**src/rtl/ov5640_line_packer_if.sv**
```systemverilog
// ----------------------------------------------------------------------------
// ov5640_line_packer_if
//
// Purpose:
//   Write side of the pclk->eth async FIFO. The line packer pushes 32-bit
//   words through this bundle. The FIFO reports back its full flag, which is
//   already in the pclk domain.
//
// Signals:
//   fifo_full     FIFO full flag (FIFO -> packer)
//   fifo_wr_en    single-cycle write strobe (packer -> FIFO)
//   fifo_wr_data  packed word {pixel0, pixel1} or line header (packer -> FIFO)
//
// Modports:
//   master  the line packer (drives write strobe and data)
//   slave   the FIFO write port (drives the full flag)
// ----------------------------------------------------------------------------
interface ov5640_line_packer_if;
    logic        fifo_full;
    logic        fifo_wr_en;
    logic [31:0] fifo_wr_data;

    modport master (
        input  fifo_full,
        output fifo_wr_en,
        output fifo_wr_data
    );

    modport slave (
        output fifo_full,
        input  fifo_wr_en,
        input  fifo_wr_data
    );
endinterface

```
**src/rtl/ov5640_line_packer.sv**
```systemverilog
// ----------------------------------------------------------------------------
// ov5640_line_packer
//
// Purpose:
//   Sits after the OV5640 16-bit pixel assembler in the ov5640_pclk domain.
//   Frames the RGB565 pixel stream on vsync rising edges. Counts pixels and
//   lines. Packs pixel pairs into 32-bit words {pixel0, pixel1}, which are
//   written into the pclk->eth async FIFO. When the FIFO is full on a write
//   attempt, the rest of that line is dropped. Line-done and error events
//   are reported to the UDP packet scheduler as single-cycle pulses.
//
// Parameters:
//   H_PIXEL  pixels per line (must be even)
//   V_LINE   lines per frame (at most 2047)
//
// Ports:
//   ov5640_pclk   in   camera pixel clock
//   sys_rst_n     in   asynchronous reset, active-low
//   ov5640_vsync  in   camera frame sync, a rising edge starts a frame
//   pix_en        in   pixel valid strobe
//   pix_data      in   RGB565 pixel, sampled when pix_en is high
//   fifo          --   FIFO write bundle (master side: full in, wr_en/data out)
//   frame_start   out  1-cycle pulse after a vsync rising edge
//   line_done     out  1-cycle pulse with the final word of a line
//   line_num      out  index of the last completed line (held)
//   line_err      out  1-cycle pulse when a line gets truncated by FIFO full
//   frame_err     out  1-cycle pulse when a frame restarts part-way through
//
// Build option:
//   OV5640_PACK_HDR_EN  when defined, each line is prefixed with a header
//                       word {16'hA55A, 5'd0, line_cnt}. The FIFO then
//                       receives H_PIXEL/2 + 1 words per line instead of
//                       H_PIXEL/2.
// ----------------------------------------------------------------------------
module ov5640_line_packer #(
    parameter int H_PIXEL = 640,
    parameter int V_LINE  = 480
) (
    input  logic                    ov5640_pclk,
    input  logic                    sys_rst_n,
    input  logic                    ov5640_vsync,
    input  logic                    pix_en,
    input  logic [15:0]             pix_data,
    ov5640_line_packer_if.master    fifo,
    output logic                    frame_start,
    output logic                    line_done,
    output logic [10:0]             line_num,
    output logic                    line_err,
    output logic                    frame_err
);

    // Pixel counter width. It is kept at least one bit wide so that tiny
    // test configurations still elaborate.
    localparam int PW = (H_PIXEL > 2) ? $clog2(H_PIXEL) : 1;

    localparam logic [PW-1:0] H_LAST     = PW'(H_PIXEL - 1);
    localparam logic [10:0]   V_LINE_W   = 11'(V_LINE);
    localparam logic [10:0]   V_LAST     = 11'(V_LINE - 1);

`ifdef OV5640_PACK_HDR_EN
    localparam logic [15:0]   HDR_TAG    = 16'hA55A;
`endif

    localparam logic [1:0] ST_IDLE   = 2'd0;
    localparam logic [1:0] ST_ACTIVE = 2'd1;
    localparam logic [1:0] ST_DROP   = 2'd2;
    localparam logic [1:0] ST_DONE   = 2'd3;

    logic [1:0]    state;
    logic          vsync_dly;
    logic [PW-1:0] pix_cnt;
    logic [10:0]   line_cnt;
    logic          half;
    logic [15:0]   hi_reg;

    logic          vsync_edge;
    logic          accept;
    logic          line_end;
    logic          data_try;
    logic          hdr_try;
    logic          wr_attempt;
    logic          overflow;
    logic          frame_short;
    logic [31:0]   hdr_word;

    // Decode the current cycle. A vsync edge takes priority over pixel
    // acceptance, so a pixel that arrives with the edge is ignored. A line
    // end on that same cycle is then lost as well, because the counters are
    // cleared anyway. The full flag only matters on cycles that would write.
    // That is why the block never stalls its input.
    always_comb begin
        vsync_edge  = ov5640_vsync & ~vsync_dly;
        accept      = pix_en & ~vsync_edge &
                      ((state == ST_ACTIVE) || (state == ST_DROP));
        line_end    = accept && (pix_cnt == H_LAST);
        data_try    = accept && (state == ST_ACTIVE) && half;
`ifdef OV5640_PACK_HDR_EN
        // The header goes out on the first pixel of the line. That pixel
        // always has half == 0, so the header can never collide with a
        // data write.
        hdr_try     = accept && (state == ST_ACTIVE) && (pix_cnt == '0);
        hdr_word    = {HDR_TAG, 5'd0, line_cnt};
`else
        hdr_try     = 1'b0;
        hdr_word    = 32'd0;
`endif
        wr_attempt  = data_try | hdr_try;
        overflow    = wr_attempt & fifo.fifo_full;
        frame_short = (line_cnt != 11'd0) && (line_cnt < V_LINE_W);
    end

    // Main sequencer. The event outputs default low every cycle, so each one
    // is a single-cycle pulse. All outputs are registered, which gives one
    // cycle of latency from the pixel strobe to the FIFO write and to
    // line_done. line_done therefore lines up with the last word of the line.
    always_ff @(posedge ov5640_pclk or negedge sys_rst_n) begin
        if (!sys_rst_n) begin
            state             <= ST_IDLE;
            vsync_dly         <= 1'b0;
            pix_cnt           <= '0;
            line_cnt          <= 11'd0;
            half              <= 1'b0;
            hi_reg            <= 16'd0;
            fifo.fifo_wr_en   <= 1'b0;
            fifo.fifo_wr_data <= 32'd0;
            frame_start       <= 1'b0;
            line_done         <= 1'b0;
            line_num          <= 11'd0;
            line_err          <= 1'b0;
            frame_err         <= 1'b0;
        end else begin
            vsync_dly       <= ov5640_vsync;
            fifo.fifo_wr_en <= 1'b0;
            frame_start     <= 1'b0;
            line_done       <= 1'b0;
            line_err        <= 1'b0;
            frame_err       <= 1'b0;

            if (vsync_edge) begin
                // A new frame starts here, whatever state we were in. If the
                // previous frame stopped after some lines but before the
                // full count, report it.
                state       <= ST_ACTIVE;
                pix_cnt     <= '0;
                line_cnt    <= 11'd0;
                half        <= 1'b0;
                frame_start <= 1'b1;
                frame_err   <= frame_short;
            end else if (accept) begin
                if ((state == ST_ACTIVE) && !half) begin
                    hi_reg <= pix_data;
                end
                half <= ~half;

                if (wr_attempt && !fifo.fifo_full) begin
                    fifo.fifo_wr_en   <= 1'b1;
                    fifo.fifo_wr_data <= hdr_try ? hdr_word
                                                 : {hi_reg, pix_data};
                end

                // A refused write truncates the line. Pixels are still
                // counted in DROP so that the line boundary is kept.
                if (overflow) begin
                    line_err <= 1'b1;
                    state    <= ST_DROP;
                end

                // At the line end, the next state set here overrides the DROP
                // set above. A refusal on the very last word has nothing left
                // to drop, so the packer returns straight to ACTIVE (or moves
                // to DONE).
                if (line_end) begin
                    pix_cnt   <= '0;
                    half      <= 1'b0;
                    line_done <= 1'b1;
                    line_num  <= line_cnt;
                    line_cnt  <= line_cnt + 11'd1;
                    state     <= (line_cnt == V_LAST) ? ST_DONE : ST_ACTIVE;
                end else begin
                    pix_cnt <= pix_cnt + 1'b1;
                end
            end
        end
    end

endmodule

```
**src/flat_wrapper.sv**
```systemverilog
// flat-port wrapper written by rule: the top's interface ports become plain ports
module ov5640_line_packer_flat 
#(
    parameter int H_PIXEL = 640,
    parameter int V_LINE  = 480
)
  (ov5640_pclk, sys_rst_n, ov5640_vsync, pix_en, pix_data, frame_start, line_done, line_num, line_err, frame_err, fifo_fifo_full, fifo_fifo_wr_en, fifo_fifo_wr_data);
  ov5640_line_packer_if fifo_i ();
  input  logic ov5640_pclk;
  input  logic sys_rst_n;
  input  logic ov5640_vsync;
  input  logic pix_en;
  input  logic [15:0] pix_data;
  output logic frame_start;
  output logic line_done;
  output logic [10:0] line_num;
  output logic line_err;
  output logic frame_err;
  input wire logic [$bits(fifo_i.fifo_full)-1:0] fifo_fifo_full;
  output wire logic [$bits(fifo_i.fifo_wr_en)-1:0] fifo_fifo_wr_en;
  output wire logic [$bits(fifo_i.fifo_wr_data)-1:0] fifo_fifo_wr_data;
  assign fifo_i.fifo_full = fifo_fifo_full;
  assign fifo_fifo_wr_en = fifo_i.fifo_wr_en;
  assign fifo_fifo_wr_data = fifo_i.fifo_wr_data;
  ov5640_line_packer #(.H_PIXEL(H_PIXEL), .V_LINE(V_LINE)) u_core (.ov5640_pclk(ov5640_pclk), .sys_rst_n(sys_rst_n), .ov5640_vsync(ov5640_vsync), .pix_en(pix_en), .pix_data(pix_data), .fifo(fifo_i), .frame_start(frame_start), .line_done(line_done), .line_num(line_num), .line_err(line_err), .frame_err(frame_err));
endmodule
```
**config.mk**
```make
export PLATFORM = ihp-sg13g2
export DESIGN_NAME = ov5640_line_packer_flat
export DESIGN_NICKNAME = d
export VERILOG_FILES = /design/src/rtl/ov5640_line_packer_if.sv /design/src/rtl/ov5640_line_packer.sv /design/src/flat_wrapper.sv
export SDC_FILE = /design/constraint.sdc
export NUM_CORES = 1
export LEC_CHECK = 0
export BUFFER_PORTS_ARGS = -buffer_cell sg13g2_buf_4
export CAP_MARGIN = 30
export CORE_AREA = 22 22 147 150
export CTS_CLUSTER_SIZE = 6
export DETAILED_ROUTE_END_ITERATION = 16
export DIE_AREA = 0 0 169 172
export GPL_TIMING_DRIVEN = 0
export PLACE_DENSITY_LB_ADDON = 0.1
export SLEW_MARGIN = 40
export SYNTH_ARGS = -nofsm -noshare
export SYNTH_HDL_FRONTEND = slang
export SYNTH_SLANG_ARGS = --single-unit
```
**constraint.sdc**
```tcl
create_clock -name ov5640_pclk -period 2.7 [get_ports ov5640_pclk]
set_input_delay 0.135 -clock ov5640_pclk [delete_from_list [all_inputs] [get_ports ov5640_pclk]]
set_output_delay 0.135 -clock ov5640_pclk [all_outputs]
set_load 0.03 [all_outputs]
```
==> flow_metrics.py, run 1 <==
metrics = {
    "detailed_routing": {
        "drc": 0,
        "antenna_left": 0,
        "routed_wirelength_um": 12400,
        "via_per_inst": 6.04,
        "post_drt_wl_per_cell_um": 29.1,
        "first_pass_iters": 4,
        "wl_metal2_um": 6810,
        "metal3WireLength_um": 5410,
        "wl_metal4_um": 160,
        "num_vias": 2572,
        "drtIter0Drc": 60,
    },
    "power_and_ir_drop": {
        "ir_drop_v": 0.00670,
        "power.density_nw_per_um2": 474,
        "switching_share_pct": 21.6,
        "p_sw_uw": 898,
        "p_seq_share_pct": 58.9,
        "pwr-share-comb_pct": 22.3,
        "p_int_uw": 3260,
        "power.share.clock_pct": 18.7,
        "p_leak_uw": 0.490,
    },
    "setup_path": {
        "cpPeakStageDelay_ns": 0.39,
        "worst_ep_required_time_ns": 2.91,
        "cpMostUsedCell": "buf_4",
        "cp-start-kind": "input port",
        "worstSetupPathType": "in -> reg",
        "critPathBufInv": 5,
        "endpoint_kind": "register",
        "cpLargestDelayFamily": "buffers and inverters",
        "crit_chain": "dlygate4sd3_1 > buf_4 > nand2b_1 > inv_1 > nor4_1 > nand2_2 > buf_4 > buf_1 > mux2_1",
        "slowest_stage": "nor4_1",
        "worstPathMaxFanout": 8,
        "cp.arrival_ns": 1.81,
    },
    "flow_run": {
        "drv_cap": 0,
    },
    "clocking": {
        "cts_resized": 0,
        "numCtsBuffers": 17,
        "cts_root_buf": "buf_4",
        "cts_setup_buffers": 0,
        "htreeDepth": 4,
        "postCtsHoldBufs": 18,
        "cts_sinks": 89,
        "path_clk_slew_ns": 0.04,
        "clock_latency_ns": 0.33,
        "cts_tree": "built",
        "clk_path_buf_depth": 2,
    },
    "die": {
        "num_rows": 33,
        "die_x_um": 169,
        "taps": 0,
        "fp.dieH_um": 172,
        "die_area_um2": 29100,
        "ios": 69,
        "core_um2": 15600,
        "initial_core_util_pct": 44.2,
    },
    "sta": {
        "hold_violations": 0,
        "layout_min_cycle_time_ns": 1.60,
        "finalHoldWorstSlack_ns": 0.0795,
        "rsz0062_at_grt": "no",
        "min_period_over_period_pct": 59.1,
        "max_freq_mhz": 627,
        "worst_pin_slew_ns": 0.463,
        "final.setup.tns_ns": 0,
        "drv_fanout": 1,
        "finalMaxSlewViolations": 0,
        "skew_ns": 0.00284,
        "max_slew_margin_pct": 81.5,
        "setup_viol": 0,
    },
    "grt": {
        "grt_pass1_vias": 2839,
        "grt_max_degree": 17,
        "grt_usage_pct": 6.02,
        "antenna_found_initial": 0,
        "grt_pass1_wl_um": 19200,
        "grt_overflow_total": 0,
    },
    "final_layout": {
        "layout-drive-gt1-share_pct": 21.6,
        "finalInstanceArea_um2": 8780,
        "num_antenna_cells": 0,
        "largest_reg_flops": 32,
        "fillerInstances": 811,
        "num-nets-final": 442,
        "syn2layout_area_growth_pct": 27.6,
    },
    "run_status": {
        "status": "complete, but fails checks",
        "violations": "max-fanout violations",
    },
    "synthesis": {
        "netlist_instances": 290,
        "syn-mean-instance-area_um2": 23.7,
        "yosysSeqAreaShare_pct": 63.3,
        "synthesis.nets": 311,
        "synth_cell_type_count": 27,
        "syn_area_um2": 6880,
        "synth_seq_cells": 89,
        "yosysWarnings": 1,
    },
    "place": {
        "dp_hpwl_um": 9410,
        "place_area_um2": 8060,
        "place_congestion": 0.509,
        "port_buffers": 68,
    },
    "hold_path": {
        "min-delay-path-class": "in -> reg",
    },
}
## layout by cell type, fill, tap and decap left out, drive strengths merged
cell type and instances:
nand2 8, nor4 10, nand2b 2, a21o 3
mux2 69, buf 124, or2 1, nand3 13
or3 3, a21oi 4, and3 2, xnor2 2
xor2 6, dlygate4sd3 18, and4 7, nand4 6
nor2 21, and2 13, inv 14, nor3 4
nor2b 3, o21ai 4, dfrbpq 89
## worst register-to-register path, stage delays in order, from the launching register on
cell	delay (ns)
dfrbpq_1	0.17
nand2b_1	0.10
inv_1	0.12
nor4_1	0.39
nand2_2	0.16
buf_4	0.12
buf_1	0.19
mux2_1	0.18
## cells in the mapped netlist
| library cell | instances | area share (%) |
|---|---|---|
| dfrbpq_1 | 89 | 63 |
| mux2_1 | 69 | 18 |
| nor2_1 | 20 | 2.1 |
| and2_1 | 13 | 1.7 |
| nand3_1 | 13 | 1.7 |
| buf_1 | 11 | 1.2 |
| nor4_1 | 9 | 1.4 |
| and4_1 | 7 | 1.5 |
| inv_1 | 7 | 0.55 |
| nand2_1 | 7 | 0.74 |
| nand4_1 | 6 | 0.95 |
| xor2_1 | 6 | 1.3 |
| a21oi_1 | 4 | 0.53 |
| nor3_1 | 4 | 0.53 |
| o21ai_1 | 4 | 0.53 |
| a21o_1 | 3 | 0.55 |
| nor2b_1 | 3 | 0.40 |
| and3_1 | 2 | 0.37 |
| buf_4 | 2 | 0.42 |
| nand2b_1 | 2 | 0.26 |
| or3_2 | 2 | 0.42 |
| xnor2_1 | 2 | 0.42 |
| nand2_2 | 1 | 0.16 |
| nor2_2 | 1 | 0.16 |
| nor4_2 | 1 | 0.32 |
| or2_1 | 1 | 0.13 |
| or3_1 | 1 | 0.18 |
## power by group through the flow
stage	combinational [uW]	clock, uW	sequential, uW
detailed placement	929	0	2470
floorplan	313	0	2650
global route	999	841	2490
CTS	952	803	2460
global placement	905	0	2470
finish	930	780	2450
## cell type report
class	count	area, um2	area share, %
sequential	89	4360	49.6
multi-input combinational	181	2380	27.1
timing repair buffer	112	1470	16.7
clock inverter	7	38.1	0.434
buffer	13	109	1.24
clock buffer	17	392	4.46
inverter	7	38.1	0.434
## final timing paths
path                                               start  slack [ns]  cells past startpoint                                        to
hold / removal                            fifo_fifo_full        0.08                      4                 u_core.line_err$_DFF_PN0_
hold reg to reg            u_core.hi_reg[11]$_DFFE_PN0P_        0.31                      1  u_core.fifo.fifo_wr_data[27]$_DFFE_PN0P_
setup / recovery                            ov5640_vsync        1.10                      9            u_core.line_num[3]$_DFFE_PN0P_
min in group asynchronous                      sys_rst_n        0.35                      3               u_core.state[1]$_DFFE_PN0P_
max in group asynchronous                      sys_rst_n        2.04                      4            u_core.line_cnt[9]$_DFFE_PN0P_
setup reg to reg              u_core.vsync_dly$_DFF_PN0_        1.15                      7            u_core.line_num[3]$_DFFE_PN0P_
## cell families after synthesis
kind of cell | synth area share, %
DFF | 63.3
buffers and inverters | 2.13
xor gates and xnor gates | 1.69
and+or+nand+nor | 13.0
AOI/OAI and AO/OA | 1.61
muxes | 18.2
## metrics by stage
step	utilization (%)	setup slack, ns	cells	power (uW)
2_1_floorplan	-	1.48	290	2970
3_3_place_gp	50.6	1.18	358	3370
3_5_place_dp	51.8	1.13	384	3400
4_1_cts	56.4	1.10	426	4210
5_1_grt	56.4	0.983	426	4330
6_report	56.4	1.10	426	4160
## layer usage
metal | part of all wire [%] | up-vias | track usage, %
Metal4 | 1.3 | 2 | 0.143
Metal1 | - | 1368 | -
Metal3 | 44 | 27 | 9.39
Metal5 | 0.016 | - | 0
Metal2 | 55 | 1175 | 15.3
No activity file was read; power rests on OpenSTA's default activity.
==> run 2: changes to the inputs <==
==> constraint.sdc (replaced) <==
create_clock -name ov5640_pclk -period 1.6 [get_ports ov5640_pclk]
set_input_delay 0.08 -clock ov5640_pclk [delete_from_list [all_inputs] [get_ports ov5640_pclk]]
set_output_delay 0.08 -clock ov5640_pclk [all_outputs]
set_load 0.03 [all_outputs]
==> flow_metrics.py, run 2 (synthesis results as in run 1) <==
metrics = {
    "clocking": {
        "clk_path_buf_depth": 2,
        "cts_sinks": 89,
        "cts_root_buf": "buf_4",
        "path_clk_slew_ns": 0.03,
        "htreeDepth": 4,
        "cts_tree": "built",
        "clock_latency_ns": 0.33,
        "numCtsBuffers": 17,
    },
    "setup_path": {
        "worst_ep_required_time_ns": 1.81,
        "worstPathMaxFanout": 8,
        "endpoint_kind": "register",
        "crit_end": "u_core.line_cnt[10]$_DFFE_PN0P_",
        "startpoint": "u_core.state[0]$_DFFE_PN0P_",
        "ff2ff_path_depth": 5,
        "r2r_end": "u_core.line_cnt[10]$_DFFE_PN0P_",
        "crit_chain": "xor2_1 > buf_1 > nand4_1 > nor4_2 > mux2_1",
        "cpPeakStageDelay_ns": 0.38,
        "r2r_setup_slack_ns": 0.14,
        "cpLargestDelayFamily": "simple AND/OR/NAND/NOR gates",
        "worstSetupPathType": "reg -> reg",
        "cp.depth": 5,
        "cp-start-kind": "register",
        "slowest_stage": "nand4_1",
        "crit-reg2reg-launch": "u_core.state[0]$_DFFE_PN0P_",
        "critPathBufInv": 1,
        "cp.arrival_ns": 1.67,
    },
    "die": {
        "die_area_um2": 29100,
        "core_um2": 15600,
        "ios": 69,
        "initial_core_util_pct": 44.2,
        "num_rows": 33,
        "fp.dieH_um": 172,
        "taps": 0,
        "die_x_um": 169,
    },
    "sta": {
        "hold_violations": 0,
        "skew_ns": 0.00278,
        "layout_min_cycle_time_ns": 1.46,
        "drv_fanout": 1,
        "final.setup.tns_ns": 0,
        "max_slew_margin_pct": 84.7,
        "finalMaxSlewViolations": 0,
        "rsz0062_at_grt": "no",
        "setup_viol": 0,
        "setup_slack_ns": 0.139,
        "max_freq_mhz": 685,
        "min_period_over_period_pct": 91.3,
        "worst_pin_slew_ns": 0.384,
    },
    "flow_run": {
        "drv_cap": 0,
    },
    "place": {
        "place_congestion": 0.509,
        "port_buffers": 68,
        "dp_hpwl_um": 9410,
        "place_inst": 384,
        "pre_cts_ws_ns": 0.0461,
    },
    "grt": {
        "grt_usage_pct": 6.02,
        "antenna_found_initial": 0,
        "grt_overflow_total": 0,
        "grt_pass1_vias": 2839,
        "grt_max_degree": 17,
        "grt_pass1_wl_um": 19200,
    },
    "detailed_routing": {
        "antenna_left": 0,
        "routed_wirelength_um": 12400,
        "drtIter0Drc": 68,
        "num_vias": 2567,
        "first_pass_iters": 4,
        "drc": 0,
        "via_per_inst": 6.03,
        "post_drt_wl_per_cell_um": 29.1,
    },
    "power_and_ir_drop": {
        "p_leak_uw": 0.490,
        "power.density_nw_per_um2": 799,
        "ir_drop_v": 0.0113,
    },
    "final_layout": {
        "final_common_cell": "dfrbpq_1",
        "layout-drive-gt1-share_pct": 22.3,
        "syn2layout_area_growth_pct": 27.8,
        "num-nets-final": 442,
        "final_cells": 426,
        "largest_reg_flops": 32,
        "fillerInstances": 807,
        "mostFrequentLayoutCells": "dfrbpq_1 (89), buf_4 (71), mux2_1 (69)",
        "num_antenna_cells": 0,
    },
    "hold_path": {
        "min-delay-path-class": "in -> reg",
    },
    "run_status": {
        "status": "complete, but fails checks",
        "violations": "max-fanout violations",
    },
}
==> run 2: cell type report <==
type / instances / area [um2] / share of cell area, %
buffer: 13 / 109 / 1.24
timing repair buffer: 112 / 1470 / 16.7
clock buffer: 17 / 392 / 4.45
multi-input combinational: 181 / 2390 / 27.1
inverter: 7 / 38.1 / 0.433
clock inverter: 7 / 38.1 / 0.433
sequential: 89 / 4360 / 49.6
==> run 2: power by group <==
group	switching, uW	internal (uW)	total, uW
clock	550	766	1320
combinational	733	837	1570
sequential	232	3910	4140
==> run 2: what timing repair did <==
item,CTS,global route
setup endpoints to repair,0,16
resized for setup,0,3
setup buffers,0,0
hold buffers,18,0
hold endpoints to repair,34,0
==> run 2: worst register-to-register path: stages (launching register included) <==
cell and delay (ns):
dfrbpq_1 0.20, xor2_1 0.15, buf_1 0.18, nand4_1 0.38, nor4_2 0.23, mux2_1 0.20
==> run 2: metal layers <==
| metal | GRT usage [%] | part of all wire (%) | vias to the layer above | wire (um) |
|---|---|---|---|---|
| Metal1 | - | - | 1368 | - |
| Metal2 | 15.3 | 56 | 1177 | 6890 |
| Metal3 | 9.39 | 44 | 20 | 5420 |
| Metal4 | 0.143 | 0.81 | 2 | 100 |
| Metal5 | 0 | 0.016 | - | 2 |
==> run 2: how the worst min path moves through the flow <==
stage / slack, ns / to / depth (start not counted) / from
floorplan: 0.11 / u_core.vsync_dly$_DFF_PN0_ / 0 / ov5640_vsync
global placement: 0.18 / u_core.vsync_dly$_DFF_PN0_ / 1 / ov5640_vsync
detailed placement: 0.18 / u_core.vsync_dly$_DFF_PN0_ / 1 / ov5640_vsync
CTS: 0.01 / u_core.line_err$_DFF_PN0_ / 4 / fifo_fifo_full
global route: 0.03 / u_core.line_err$_DFF_PN0_ / 4 / fifo_fifo_full
finish: 0.02 / u_core.line_err$_DFF_PN0_ / 4 / fifo_fifo_full
==> run 2: per-stage QoR <==
stage                     hold slack [ns]  instance area [um2]  utilization [%]  total power, uW
after global placement              0.177                 7870             50.6             5690
after CTS                          0.0109                 8780             56.4             7110
after global routing               0.0262                 8800             56.5             7310
after floorplan                     0.112                 6880                -             5010
after detailed placement            0.177                 8060             51.8             5740
final                              0.0244                 8800             56.5             7030
==> run 3: changes to the inputs <==
--- a/config.mk
+++ b/config.mk
@@ -7,10 +7,10 @@
 export LEC_CHECK = 0
 export BUFFER_PORTS_ARGS = -buffer_cell sg13g2_buf_4
 export CAP_MARGIN = 30
-export CORE_AREA = 22 22 147 150
+export CORE_AREA = 22 22 198 114
 export CTS_CLUSTER_SIZE = 6
 export DETAILED_ROUTE_END_ITERATION = 16
-export DIE_AREA = 0 0 169 172
+export DIE_AREA = 0 0 220 136
 export GPL_TIMING_DRIVEN = 0
 export PLACE_DENSITY_LB_ADDON = 0.1
 export SLEW_MARGIN = 40
==> flow_metrics.py, run 3 (synthesis results as in run 1) <==
metrics = {
    "final_layout": {
        "mostFrequentLayoutCells": "dfrbpq_1 (89), buf_4 (70), mux2_1 (69)",
        "final_core_util_pct": 57.4,
        "final_cells": 425,
        "num_antenna_cells": 0,
        "final_common_cell": "dfrbpq_1",
        "fillerInstances": 782,
        "layout-drive-gt1-share_pct": 22.6,
        "num-nets-final": 441,
        "largest_reg_flops": 32,
        "syn2layout_area_growth_pct": 32.9,
    },
    "die": {
        "die_x_um": 220,
        "die_area_um2": 29900,
        "initial_core_util_pct": 43.2,
        "core_um2": 15900,
        "ios": 69,
        "num_rows": 24,
        "taps": 0,
        "fp.dieH_um": 136,
    },
    "sta": {
        "layout_min_cycle_time_ns": 1.47,
        "final.setup.tns_ns": 0,
        "worst_pin_slew_ns": 0.418,
        "min_period_over_period_pct": 92.0,
        "max_slew_margin_pct": 83.3,
        "finalMaxSlewViolations": 0,
        "hold_violations": 0,
        "skew_ns": 0.00507,
        "drv_fanout": 1,
        "max_freq_mhz": 679,
        "rsz0062_at_grt": "no",
        "setup_viol": 0,
    },
    "detailed_routing": {
        "antenna_left": 0,
        "first_pass_iters": 4,
        "drtIter0Drc": 103,
        "num_vias": 2623,
        "via_per_inst": 6.17,
        "routed_wirelength_um": 12800,
        "post_drt_wl_per_cell_um": 30.2,
        "drc": 0,
    },
    "flow_run": {
        "drv_cap": 0,
    },
    "grt": {
        "grt_usage_pct": 6.04,
        "grt_overflow_total": 0,
        "grt_max_degree": 17,
        "grt_pass1_vias": 2967,
        "antenna_found_initial": 0,
        "grt_pass1_wl_um": 19700,
    },
    "hold_path": {
        "hold_depth": 4,
        "min-delay-path-class": "in -> reg",
    },
    "clocking": {
        "clock_latency_ns": 0.30,
        "cts_sinks": 89,
        "cts_root_buf": "buf_8",
        "htreeDepth": 4,
        "numCtsBuffers": 17,
        "clk_path_buf_depth": 2,
        "cts_setup_buffers": 0,
        "cts_tree": "built",
        "path_clk_slew_ns": 0.03,
    },
    "run_status": {
        "violations": "max-fanout violations",
        "status": "complete, but fails checks",
    },
    "power_and_ir_drop": {
        "power.density_nw_per_um2": 866,
        "p_leak_uw": 0.507,
        "ir_drop_v": 0.0101,
    },
    "place": {
        "place_congestion": 0.494,
        "place_inst": 383,
        "dp_hpwl_um": 9820,
        "port_buffers": 68,
    },
    "setup_path": {
        "cp.arrival_ns": 1.65,
        "ff2ff_path_depth": 7,
        "worstSetupPathType": "in -> reg",
        "worstPathMaxFanout": 8,
        "worst_ep_required_time_ns": 1.78,
        "endpoint_kind": "register",
        "cp-start-kind": "input port",
    },
}
run 3: cell types whose count changed in the layout (fill, tap and decap cells not counted), sizes merged:
cell,before,now
buf,124,123
run 3: worst max-delay path: stages:
cell and delay, ns:
dlygate4sd3_1 0.36, buf_4 0.09, nand2b_1 0.10, nand3_1 0.09
nand2b_1 0.08, buf_1 0.14, buf_1 0.18, buf_1 0.30
mux2_1 0.23
run 3: layout make-up:
cell class / count / area [um2] / share of cell area, %
Multi-Input combinational cell: 181 / 2390 / 26.1
Buffer: 13 / 109 / 1.19
Clock inverter: 7 / 38.1 / 0.416
Inverter: 7 / 38.1 / 0.416
Timing Repair Buffer: 111 / 1470 / 16.0
Clock buffer: 17 / 749 / 8.19
Sequential cell: 89 / 4360 / 47.7
run 3: worst paths after layout:
kind,from,to,slack [ns]
worst max-delay path,ov5640_vsync,u_core.fifo.fifo_wr_data[13]$_DFFE_PN0P_,0.13
worst min-delay path,fifo_fifo_full,u_core.line_err$_DFF_PN0_,0.06
worst max register to register,u_core.state[0]$_DFFE_PN0P_,u_core.fifo.fifo_wr_data[13]$_DFFE_PN0P_,0.15
worst min register to register,u_core.hi_reg[9]$_DFFE_PN0P_,u_core.fifo.fifo_wr_data[25]$_DFFE_PN0P_,0.31
max in group asynchronous,sys_rst_n,u_core.line_cnt[3]$_DFFE_PN0P_,0.94
min in group asynchronous,sys_rst_n,u_core.vsync_dly$_DFF_PN0_,0.31
run 3: metrics by stage:
stage	hold slack [ns]	total power, uW	setup WS [ns]	area [um2]
after detailed placement	0.177	5750	0.0165	8050
after global routing	0.0839	8200	0.0357	9150
final	0.0636	7930	0.127	9150
after CTS	0.0583	8000	0.0376	9140
after floorplan	0.112	5010	0.382	6880
after global placement	0.178	5700	0.0854	7870
run 3: timing repair:
item / in CTS / in global routing
hold buffers: 18 / 0
gates resized for setup: 1 / 3
setup endpoints to repair: 3 / 15
pin swaps: 0 / 0
hold endpoints to repair: 34 / 0
run 3: power breakdown:
part,switching (uW),internal (uW)
combinational,730,839
clock,691,1510
sequential,245,3910
total,1670,6260
run 3: metal layers:
metal / track usage (%) / wire length [um] / vias up
Metal1: - / - / 1370
Metal2: 12.2 / 5890 / 1234
Metal3: 11.9 / 6890 / 19
Metal4: 0 / 61 / 0
Metal5: 0 / 0 / -
